## src/rtl/pipe_ctrl_pkg.sv

```systemverilog
// Shared types for the LC-3b pipeline control slice.
// Holds the pipeline controller state encoding and the packed view of its
// enable/flush outputs used inside pipe_ctrl.
package lc3b_types;

  typedef enum logic [0:0] {
    RUN           = 1'b0,
    REDIRECT_WAIT = 1'b1
  } pipe_ctrl_state;

  // Bundle of all per-cycle control outputs of the pipeline controller.
  typedef struct packed {
    logic load_pc;
    logic load_if_id;
    logic load_id_ex;
    logic load_ex_mem;
    logic load_mem_wb;
    logic flush_if_id;
    logic flush_id_ex;
    logic flush_ex_mem;
    logic redirect_latch;
    logic redirect_pend;
  } pipe_ctrl_out_t;

  localparam int unsigned PERF_CNT_W = 16;

  // Everything advances, nothing is squashed.
  function automatic pipe_ctrl_out_t ctrl_idle();
    pipe_ctrl_out_t o;
    o                = '0;
    o.load_pc        = 1'b1;
    o.load_if_id     = 1'b1;
    o.load_id_ex     = 1'b1;
    o.load_ex_mem    = 1'b1;
    o.load_mem_wb    = 1'b1;
    return o;
  endfunction

endpackage

```

## src/rtl/pipe_ctrl_sat_counter16.sv

```systemverilog
// sat_counter16: 16-bit event counter that sticks at all-ones.
// Used by pipe_ctrl for its optional performance counters.
module sat_counter16
  import lc3b_types::*;
(
  input  logic                  clk,
  input  logic                  reset,
  input  logic                  inc,
  output logic [PERF_CNT_W-1:0] count
);

  // Count qualified events, saturating at the maximum value.
  always_ff @(posedge clk or posedge reset) begin
    if (reset) begin
      count <= '0;
    end else if (inc && (count != '1)) begin
      count <= count + 1'b1;
    end
  end

endmodule

```

## src/rtl/pipe_ctrl.sv

```systemverilog
// pipe_ctrl: stall / flush / redirect controller for the 5-stage LC-3b pipe.
// Optional performance counters (stall_cycles, flush_count) are built only
// when the macro PIPE_CTRL_PERF_EN is defined.
module pipe_ctrl
  import lc3b_types::*;
(
  input  logic        clk,
  input  logic        reset,
  input  logic        wb_flush,
  input  logic        if_stall,
  input  logic        mem_stall,
  input  logic        load_use,
  output logic        load_pc,
  output logic        load_if_id,
  output logic        load_id_ex,
  output logic        load_ex_mem,
  output logic        load_mem_wb,
  output logic        flush_if_id,
  output logic        flush_id_ex,
  output logic        flush_ex_mem,
  output logic        redirect_latch,
  output logic        redirect_pend
`ifdef PIPE_CTRL_PERF_EN
  ,
  output logic [15:0] stall_cycles,
  output logic [15:0] flush_count
`endif
);

  pipe_ctrl_state state, state_next;
  pipe_ctrl_out_t ctrl;
  logic           flush_accept;

  // State register; reset always returns to RUN, dropping any held redirect.
  always_ff @(posedge clk or posedge reset) begin
    if (reset) begin
      state <= RUN;
    end else begin
      state <= state_next;
    end
  end

  // Next-state and output decode in priority order:
  // reset > mem_stall > flush/pending redirect > load_use > if_stall.
  always_comb begin
    ctrl               = ctrl_idle();
    ctrl.redirect_pend = (state == REDIRECT_WAIT);
    state_next         = state;
    flush_accept       = 1'b0;

    if (reset) begin
      ctrl              = '0;
      ctrl.flush_if_id  = 1'b1;
      ctrl.flush_id_ex  = 1'b1;
      ctrl.flush_ex_mem = 1'b1;
    end else if (mem_stall) begin
      // Freeze everything; redirect_pend still reflects the held state.
      ctrl.load_pc     = 1'b0;
      ctrl.load_if_id  = 1'b0;
      ctrl.load_id_ex  = 1'b0;
      ctrl.load_ex_mem = 1'b0;
      ctrl.load_mem_wb = 1'b0;
    end else begin
      unique case (state)
        RUN: begin
          if (wb_flush) begin
            flush_accept      = 1'b1;
            ctrl.flush_if_id  = 1'b1;
            ctrl.flush_id_ex  = 1'b1;
            ctrl.flush_ex_mem = 1'b1;
            if (if_stall) begin
              // Fetch cannot take the target yet: park it and wait.
              ctrl.load_pc        = 1'b0;
              ctrl.redirect_latch = 1'b1;
              state_next          = REDIRECT_WAIT;
            end
          end else if (load_use) begin
            ctrl.load_pc     = 1'b0;
            ctrl.load_if_id  = 1'b0;
            ctrl.flush_id_ex = 1'b1;
          end else if (if_stall) begin
            ctrl.load_pc     = 1'b0;
            ctrl.flush_if_id = 1'b1;
          end
        end
        REDIRECT_WAIT: begin
          // wb_flush is ignored: only bubbles can be in WB here.
          if (if_stall) begin
            ctrl.load_pc      = 1'b0;
            ctrl.flush_if_id  = 1'b1;
            ctrl.flush_id_ex  = 1'b1;
            ctrl.flush_ex_mem = 1'b1;
          end else begin
            ctrl.flush_if_id = 1'b1;
            state_next       = RUN;
          end
        end
        default: begin
          state_next = RUN;
        end
      endcase
    end
  end

  assign load_pc        = ctrl.load_pc;
  assign load_if_id     = ctrl.load_if_id;
  assign load_id_ex     = ctrl.load_id_ex;
  assign load_ex_mem    = ctrl.load_ex_mem;
  assign load_mem_wb    = ctrl.load_mem_wb;
  assign flush_if_id    = ctrl.flush_if_id;
  assign flush_id_ex    = ctrl.flush_id_ex;
  assign flush_ex_mem   = ctrl.flush_ex_mem;
  assign redirect_latch = ctrl.redirect_latch;
  assign redirect_pend  = ctrl.redirect_pend;

`ifdef PIPE_CTRL_PERF_EN
  logic stall_inc;

  assign stall_inc = ~ctrl.load_pc & ~reset;

  sat_counter16 u_stall_cnt (
    .clk   (clk),
    .reset (reset),
    .inc   (stall_inc),
    .count (stall_cycles)
  );

  sat_counter16 u_flush_cnt (
    .clk   (clk),
    .reset (reset),
    .inc   (flush_accept),
    .count (flush_count)
  );
`else
  logic unused_flush_accept;
  assign unused_flush_accept = flush_accept;
`endif

endmodule
```

## config.mk

```make
export PLATFORM = ihp-sg13g2
export DESIGN_NAME = pipe_ctrl
export DESIGN_NICKNAME = d
export VERILOG_FILES = /design/src/rtl/pipe_ctrl_pkg.sv /design/src/rtl/pipe_ctrl_sat_counter16.sv /design/src/rtl/pipe_ctrl.sv
export SDC_FILE = /design/constraint.sdc
export NUM_CORES = 1
export LEC_CHECK = 0
export BUFFER_PORTS_ARGS = -buffer_cell sg13g2_buf_1
export CAP_MARGIN = 20
export CORE_AREA = 35 35 98 101
export CTS_BUF_LIST = sg13g2_buf_8
export DETAILED_ROUTE_END_ITERATION = 10
export DIE_AREA = 0 0 133 136
export PLACE_DENSITY = 0.3
export SLEW_MARGIN = 20
export SYNTH_ARGS = -nofsm -noshare
export SYNTH_HDL_FRONTEND = slang
export SYNTH_SLANG_ARGS = --single-unit
```

## constraint.sdc

```tcl
create_clock -name clk -period 0.8 [get_ports clk]
set_input_delay 0.04 -clock clk [delete_from_list [all_inputs] [get_ports clk]]
set_output_delay 0.04 -clock clk [all_outputs]
set_load 0.05 [all_outputs]
```

==> flow_summary.json, run 1 <==
{
  "final_common_cell": "buf_1",
  "viasPerCell": 4.84,
  "ys_warn_count": 1,
  "seq_area_frac_synth": 0.190,
  "drv_fanout": 0,
  "fin_nets": 46,
  "worst_pin_slew_ns": 0.228,
  "wl_per_cell_um": 31.5,
  "top_register": "state",
  "drive_gt1_frac": 0.132,
  "detailroute.via_count": 184,
  "clock_skew_ns": 0,
  "rr_worst_depth": 2,
  "max_stage_delay_ns": 0.20,
  "setup_tns_ns": 0,
  "gp_congestion": 0.474,
  "layout.cells.non_filler": 38,
  "place_ws_ns": 0.107,
  "cts_hold_buf": 0,
  "whs_path_depth": 3,
  "grt_pass1_vias": 227,
  "synth_top_area_cell": "dfrbpq_1",
  "synth_top_area_share": 0.190,
  "grt_max_degree": 7,
  "min_from": "wb_flush",
  "cap_violations": 0,
  "grt_overflow": 0,
  "hold_class": "input pin to flip-flop",
  "synth_cell_type_count": 14,
  "critPathSlowestCell": "dfrbpq_1",
  "crit_path_end_kind": "output pin",
  "fp.dieArea_um2": 18100,
  "core_um2": 3800,
  "ant_nets": 0,
  "worstPathCellList": "nor2_2 > a21oi_1 > or2_1 > buf_1",
  "start_kind": "flip-flop",
  "portBuffers": 15,
  "hold_viol": 0,
  "num_rows": 16,
  "cts_setup_buffers": 0,
  "layout_common_cells": "buf_1 (12), inv_1 (4), a21oi_1 (3), and2_1 (3), buf_8 (3)",
  "setup_slack_ns": 0.109,
  "period_share": 0.864,
  "regToRegSetupSlack_ns": 0.35,
  "power_top_consumer": "combinational logic",
  "yosys-top-cells-area": "dfrbpq_1 (19%), a21oi_1 (11%), and2_1 (11%), inv_1 (8.5%), nor2_2 (8.5%)",
  "first_pass_iters": 2,
  "synth_area_um2": 258,
  "drv_slew": 0,
  "p_comb_frac": 0.617,
  "clk_pin_slew_worst_paths_ns": 0,
  "fmax_ghz": 1.45,
  "ios": 16,
  "syn2layout_area_growth_pct": 55.6,
  "timing.rr.end": "state$_DFFE_PP0P_",
  "antenna_found_initial": 0,
  "diodes": 0,
  "placedCellCount": 38,
  "arrival_ns": 0.65,
  "worstPathMaxFanout": 5,
  "crit_type": "flip-flop to output pin",
  "reg_top3": "state: 1 flops",
  "cp.required_ns": 0.76,
  "vdd_drop_max_mv": 0.936,
  "setup_viol": 0,
  "power.density_nw_per_um2": 546,
  "relSlewSlack": 0.909,
  "largest_reg_flops": 1,
  "startpoint": "state$_DFFE_PP0P_",
  "place_hpwl_mm": 1.13,
  "grt_setup_unrepaired": "false",
  "clk_latency_ns": 0,
  "n_fill_cell": 309,
  "grtUsageTotal": 0.00880,
  "cts.repair.resized": 0,
  "initialDrtViolationCount": 6,
  "period_needed_ns": 0.691,
  "worstReg2RegStart": "state$_DFFE_PP0P_",
  "finalWirelength_mm": 1.20,
  "switching_share": 0.444,
  "seq_power_mw": 0.0836,
  "start_util": 0.0677,
  "ys_seq_elements": 1,
  "grt_pass1_wl_mm": 1.74,
  "leakage_nw": 211,
  "p_seq_frac": 0.382,
  "route.detailed.drc": 0,
  "powerComb_mw": 0.135,
  "p_switching_mw": 0.0971,
  "die_width_um": 133,
  "hold_end": "state$_DFFE_PP0P_",
  "avgSynthCellArea_um2": 10.3,
  "synth_fp_nets": 31,
  "taps": 0,
  "die_h_um": 136,
  "p_int_mw": 0.121,
  "synthCells": 25,
  "run_status": "finished, final reports clean"
}
## layer usage
layer   GRT usage  vias to the layer above  wire [um]
Metal5          0                        -          0
Metal2     0.0241                       78        728
Metal4          0                        0          0
Metal3     0.0125                        0        469
Metal1          -                      106          -
## cell families after synthesis
group           count (synthesis)  share of synthesized area
simple gates                   13                      0.472
compound gates                  5                      0.197
buf+inv                         6                      0.141
flops                           1                      0.190
## how the worst max path moves through the flow
stage | cells past startpoint | slack (ns) | to
finish | 4 | 0.11 | flush_if_id
detailed placement | 4 | 0.11 | flush_if_id
global route | 4 | 0.05 | load_pc
floorplan | 3 | 0.03 | flush_ex_mem
CTS | 4 | 0.11 | flush_if_id
global placement | 4 | 0.09 | load_pc
## power groups by stage
stage               logic (mW)  registers, mW  clock network (mW)
floorplan               0.0855         0.0817                   0
global placement         0.138         0.0834                   0
detailed placement       0.138         0.0831                   0
CTS                      0.139         0.0831                   0
global route             0.148         0.0846                   0
## final cells by class
type	instances	area, um^2	area share
multi-input combinational	18	172	0.430
inverter	4	21.8	0.0543
sequential	1	49.0	0.122
timing repair buffer	15	158	0.394
## worst max-delay path, delay by kind of cell, from the launching register on
family	cells	cell delay, ns
DFF	1	0.20
and+or+nand+nor	2	0.19
buffers and inverters	1	0.18
AOI/OAI and AO/OA	1	0.07
## synthesized netlist by cell type
cell type and count:
a21oi_1 3, nor2_2 2, and4_1 1, a221oi_1 1, inv_1 4, nor3_1 1, or2_1 2, and2_1 3
o21ai_1 1, nand2b_1 1, nand2_1 1, buf_1 2, nor2_1 2, dfrbpq_1 1
## metrics by stage
| step | power (mW) | instance area, um^2 | utilization | hold slack, ns |
|---|---|---|---|---|
| 3_5_place_dp | 0.222 | 401 | 0.105 | 0.284 |
| 4_1_cts | 0.222 | 401 | 0.105 | 0.285 |
| 3_3_place_gp | 0.222 | 401 | 0.105 | 0.284 |
| 5_1_grt | 0.233 | 401 | 0.105 | 0.322 |
| 6_report | 0.219 | 401 | 0.105 | 0.287 |
| 2_1_floorplan | 0.167 | 258 | - | 0.159 |
No activity file was read; power rests on OpenSTA's default activity.
==> run 2, diff against run 1 <==
- ABC_AREA: not set -> 1
==> run 2 against run 1 <==
  * Synthesized cell count increased by 8.0%
  * Total power decreased by 0.97%
  * Synthesized area unchanged
  * Combinational power about the same
  * Maximum frequency decreased by 2.5%
  * Hold slack got worse by 0.033 ns
  * Register-to-register slack got worse by 0.03 ns
  * Die area unchanged
  * Sequential cell count unchanged
  * Final area increased by 5.9%
  * Worst setup slack got worse by 0.018 ns
  * Global-route usage about the same
  * Critical path type unchanged
  * Critical endpoint is now load_if_id
  * Largest cell class is now buffers
==> flow_summary.json, run 2 <==
{
  "run_status": "finished, final reports clean",
  "leakage_nw": 210,
  "p_seq_frac": 0.381,
  "dr_wl_metal4_um": 0,
  "n_fill_cell": 304,
  "reg_top3": "state: 1 flops",
  "synth_top_area_share": 0.190,
  "layout_common_cells": "buf_1 (11), inv_1 (7), nand2_1 (5)",
  "synth_fp_nets": 33,
  "wl_metal2_um": 359,
  "power.total_mw": 0.217,
  "cp.required_ns": 0.76,
  "ys_warn_count": 1,
  "whs_ns": 0.254,
  "detailroute.via_count": 194,
  "grt_overflow": 0,
  "wl_metal3_um": 817,
  "clk_pin_slew_worst_paths_ns": 0,
  "drv_fanout": 0,
  "grt_pass1_vias": 238,
  "viasPerCell": 4.85,
  "final_area_um2": 425,
  "critPathSlowestCell": "dfrbpq_1",
  "syn2layout_area_growth_pct": 64.8,
  "grt_max_degree": 9,
  "initialDrtViolationCount": 2,
  "synth_top_area_cell": "dfrbpq_1",
  "p_switching_mw": 0.0968,
  "synth_cell_type_count": 11,
  "powerComb_mw": 0.134,
  "crit_path_end_kind": "output pin",
  "clk_latency_ns": 0,
  "ys_seq_elements": 1,
  "core_um2": 3800,
  "fp.dieArea_um2": 18100,
  "synth_area_um2": 258,
  "synthCells": 27,
  "route.detailed.drc": 0,
  "largest_reg_flops": 1,
  "placedCellCount": 40,
  "hold_class": "input pin to flip-flop",
  "cts.repair.resized": 0,
  "grt_setup_unrepaired": "false",
  "p_comb_frac": 0.618,
  "ios": 16,
  "period_share": 0.886,
  "power.density_nw_per_um2": 510,
  "max_stage_delay_ns": 0.19,
  "power_top_consumer": "combinational logic",
  "post_dp_cell_area_um2": 425,
  "p_int_mw": 0.120,
  "start_kind": "flip-flop",
  "avgSynthCellArea_um2": 9.54,
  "grt_pass1_wl_mm": 1.64,
  "hold_viol": 0,
  "die_h_um": 136,
  "die_width_um": 133,
  "synth_ff_type": "dfrbpq_1",
  "cts_setup_buffers": 0,
  "ant_nets": 0,
  "first_pass_iters": 2,
  "taps": 0,
  "seq_area_frac_synth": 0.190,
  "synth.top_cells.by_count": "inv_1 (7), nand2_1 (5), nand3_1 (4)",
  "worst_pin_slew_ns": 0.237,
  "start_util": 0.0677,
  "vdd_drop_max_mv": 2.92,
  "drv_slew": 0,
  "relSlewSlack": 0.906,
  "cts_hold_buf": 0,
  "wl_per_cell_um": 29.4,
  "top_register": "state",
  "worstPathMaxFanout": 4,
  "setup_viol": 0,
  "period_needed_ns": 0.709,
  "place_ws_ns": 0.0756,
  "cap_violations": 0,
  "worstPathCellList": "nor2_2 > nand2_1 > inv_1 > nor2_1 > buf_1",
  "setup_tns_ns": 0,
  "seq_power_mw": 0.0826,
  "final_util": 0.112,
  "fmax_ghz": 1.41,
  "switching_share": 0.447,
  "drive_gt1_frac": 0.225,
  "fin_nets": 48,
  "gp_congestion": 0.485,
  "num_rows": 16,
  "portBuffers": 15,
  "crit_type": "flip-flop to output pin",
  "diodes": 0,
  "arrival_ns": 0.67,
  "finalWirelength_mm": 1.18,
  "clock_skew_ns": 0,
  "yosys-top-cells-area": "dfrbpq_1 (19%), inv_1 (15%), nand2_1 (14%), nand3_1 (14%), nor2_2 (8.5%)",
  "layout.cells.non_filler": 40,
  "final_common_cell": "buf_1",
  "setup_slack_ns": 0.0908,
  "grtUsageTotal": 0.00847,
  "synth_most_common_cell": "inv_1",
  "antenna_found_initial": 0
}
[run 2: power by group through the flow]
stage	combinational, mW	clock [mW]	sequential [mW]
after CTS	0.138	0	0.0831
after global placement	0.137	0	0.0830
after global routing	0.145	0	0.0840
after floorplan	0.0847	0	0.0817
after detailed placement	0.137	0	0.0831
[run 2: cells by family after synthesis]
logic type | share of synthesized area
flip-flops | 0.190
AND/OR/NAND/NOR | 0.563
buffers and inverters | 0.204
AO/OA/AOI/OAI | 0.0421
[run 2: final cells by class]
class,count,area (um^2),share of cell area
sequential,1,49.0,0.115
multi-input combinational,17,163,0.385
inverter,7,38.1,0.0897
timing repair buffer,15,174,0.410
[run 2: metal layers]
metal   track usage  vias to the layer above  part of all wire
Metal1            -                      108                 -
Metal5            0                        -                 0
Metal2       0.0124                       86              0.31
Metal3       0.0203                        0              0.69
Metal4            0                        0                 0
[run 2: worst max-delay path, delay by kind of cell, from the launching register on]
family                 cells  cell delay [ns]
buffers and inverters      2             0.26
flip-flops                 1             0.19
AND/OR/NAND/NOR            3             0.22
[run 2: final timing paths]
path                              startpoint  depth (start not counted)  slack (ns)           endpoint
max                        state$_DFFE_PP0P_                          5        0.09         load_if_id
min                                 wb_flush                          3        0.25  state$_DFFE_PP0P_
max reg2reg                state$_DFFE_PP0P_                          2        0.32  state$_DFFE_PP0P_
min reg2reg                state$_DFFE_PP0P_                          2        0.36  state$_DFFE_PP0P_
max in group asynchronous              reset                          2        0.44  state$_DFFE_PP0P_
min in group asynchronous              reset                          2        0.34  state$_DFFE_PP0P_
==> run 3, diff against run 2 <==
- CELL_PAD_IN_SITES_DETAIL_PLACEMENT: not set -> 1
- CELL_PAD_IN_SITES_GLOBAL_PLACEMENT: not set -> 1
- PLACE_DENSITY: 0.3 -> 0.33
==> run 3 against run 2 <==
  * Critical path depth did not move
  * Cell count did not move
  * Maximum frequency rose by 5.5%
  * Critical endpoint is now flush_id_ex
  * Combinational power rose by 8%
  * Die area did not move
  * Worst setup slack improved by 0.037 ns
  * Clock skew did not move
==> flow_summary.json, run 3 (synthesized netlist as in run 2, its figures left out) <==
{
  "clk_latency_ns": 0,
  "fmax_ghz": 1.49,
  "layout_common_cells": "buf_1 (9), inv_1 (7), buf_8 (6)",
  "taps": 0,
  "critical_path.top_delay_family": "simple AND/OR/NAND/NOR gates",
  "clock_skew_ns": 0,
  "crit_buf_inv": 2,
  "start_util": 0.0677,
  "switching_share": 0.430,
  "grt_max_degree": 9,
  "leakage_nw": 207,
  "cap_violations": 0,
  "start_kind": "flip-flop",
  "worstPathMaxFanout": 4,
  "setup_viol": 0,
  "fp.dieArea_um2": 18100,
  "viasPerCell": 4.68,
  "regToRegSetupSlack_ns": 0.32,
  "cts_setup_buffers": 0,
  "worst_pin_slew_ns": 0.227,
  "critPathSlowestCell": "dfrbpq_1",
  "use_metal4": 0,
  "final_common_cell": "buf_1",
  "power.density_nw_per_um2": 498,
  "relSlewSlack": 0.909,
  "top_register": "state",
  "power_top_consumer": "combinational logic",
  "arrival_ns": 0.63,
  "grt_overflow": 0,
  "largest_reg_flops": 1,
  "p_switching_mw": 0.0981,
  "cp_common_cell": "nand3_1",
  "post_dp_cell_area_um2": 457,
  "run_status": "finished, final reports clean",
  "grt_most_used_layer": "Metal2",
  "initialDrtViolationCount": 2,
  "clk_pin_slew_worst_paths_ns": 0,
  "wl_per_cell_um": 31.0,
  "max_stage_delay_ns": 0.19,
  "p_int_mw": 0.130,
  "core_um2": 3800,
  "fin_nets": 48,
  "cts_hold_buf": 0,
  "seq_power_mw": 0.0828,
  "grt_setup_unrepaired": "false",
  "first_pass_iters": 2,
  "num_rows": 16,
  "crit_path_end_kind": "output pin",
  "die_h_um": 136,
  "route.detailed.drc": 0,
  "drv_fanout": 0,
  "grtUsageTotal": 0.00874,
  "drive_gt1_frac": 0.275,
  "grt_pass1_vias": 227,
  "gr-usage-metal3": 0.0149,
  "antenna_found_initial": 0,
  "finalWirelength_mm": 1.24,
  "cp.required_ns": 0.76,
  "portBuffers": 15,
  "p_seq_frac": 0.363,
  "drv_slew": 0,
  "setup_tns_ns": 0,
  "worstPathCellList": "nor2_2 > inv_1 > nand3_1 > nand3_1 > buf_8",
  "reg_top3": "state: 1 flops",
  "n_fill_cell": 310,
  "die_width_um": 133,
  "final_area_um2": 457,
  "ant_nets": 0,
  "cts.repair.resized": 0,
  "grt_util_metal2": 0.0208,
  "hold_class": "input pin to flip-flop",
  "crit_type": "flip-flop to output pin",
  "grt_pass1_wl_mm": 1.68,
  "diodes": 0,
  "place_hpwl_mm": 1.16,
  "powerComb_mw": 0.145,
  "detailroute.via_count": 187,
  "p_comb_frac": 0.636,
  "period_share": 0.840,
  "syn2layout_area_growth_pct": 77.5,
  "gp_congestion": 0.469,
  "hold_viol": 0,
  "ios": 16,
  "period_needed_ns": 0.672,
  "vdd_drop_max_mv": 1.56
}
## run 3: changes by cell type in the layout (fill, tap and decap cells not counted)
cell   change
buf_1      -2
buf_8      +2
## run 3: path summary, 6_finish.rpt
| kind | start | cells after the start | to |
|---|---|---|---|
| hold / removal | wb_flush | 3 | state$_DFFE_PP0P_ |
| min in group asynchronous | reset | 2 | state$_DFFE_PP0P_ |
| max in group asynchronous | reset | 2 | state$_DFFE_PP0P_ |
| setup / recovery | state$_DFFE_PP0P_ | 5 | flush_id_ex |
| hold reg to reg | state$_DFFE_PP0P_ | 2 | state$_DFFE_PP0P_ |
| setup reg to reg | state$_DFFE_PP0P_ | 2 | state$_DFFE_PP0P_ |
## run 3: tightest hold or removal path, cell delays in order
cell and delay, ns:
buf_1 0.07, nand2_2 0.05, a22oi_1 0.05
## run 3: final cells by class
type,count,area (um^2),area share
inverter,7,38.1,0.0833
multi-input combinational,17,163,0.357
sequential,1,49.0,0.107
timing repair buffer,15,207,0.452
## run 3: power by group through the flow
stage	Sequential [mW]	Clock [mW]	Combinational, mW
5_1_grt	0.0837	0	0.156
4_1_cts	0.0832	0	0.150
3_5_place_dp	0.0831	0	0.149
3_3_place_gp	0.0834	0	0.150
2_1_floorplan	0.0817	0	0.0847
## run 3: per-layer routing
layer	wire (um)	share of wire	up-vias
Metal4	0	0	0
Metal2	687	0.55	80
Metal3	554	0.45	0
Metal5	0	0	-
Metal1	-	-	107
## run 3: per-stage QoR
stage           util  setup slack (ns)  total power [mW]  hold slack (ns)  cells
6_report       0.120             0.128             0.228            0.250     40
5_1_grt        0.120            0.0602             0.240            0.266     40
4_1_cts        0.120             0.106             0.233            0.256     40
2_1_floorplan      -            0.0179             0.166            0.149     27
3_5_place_dp   0.120             0.114             0.233            0.256     40
3_3_place_gp   0.120             0.109             0.233            0.254     40
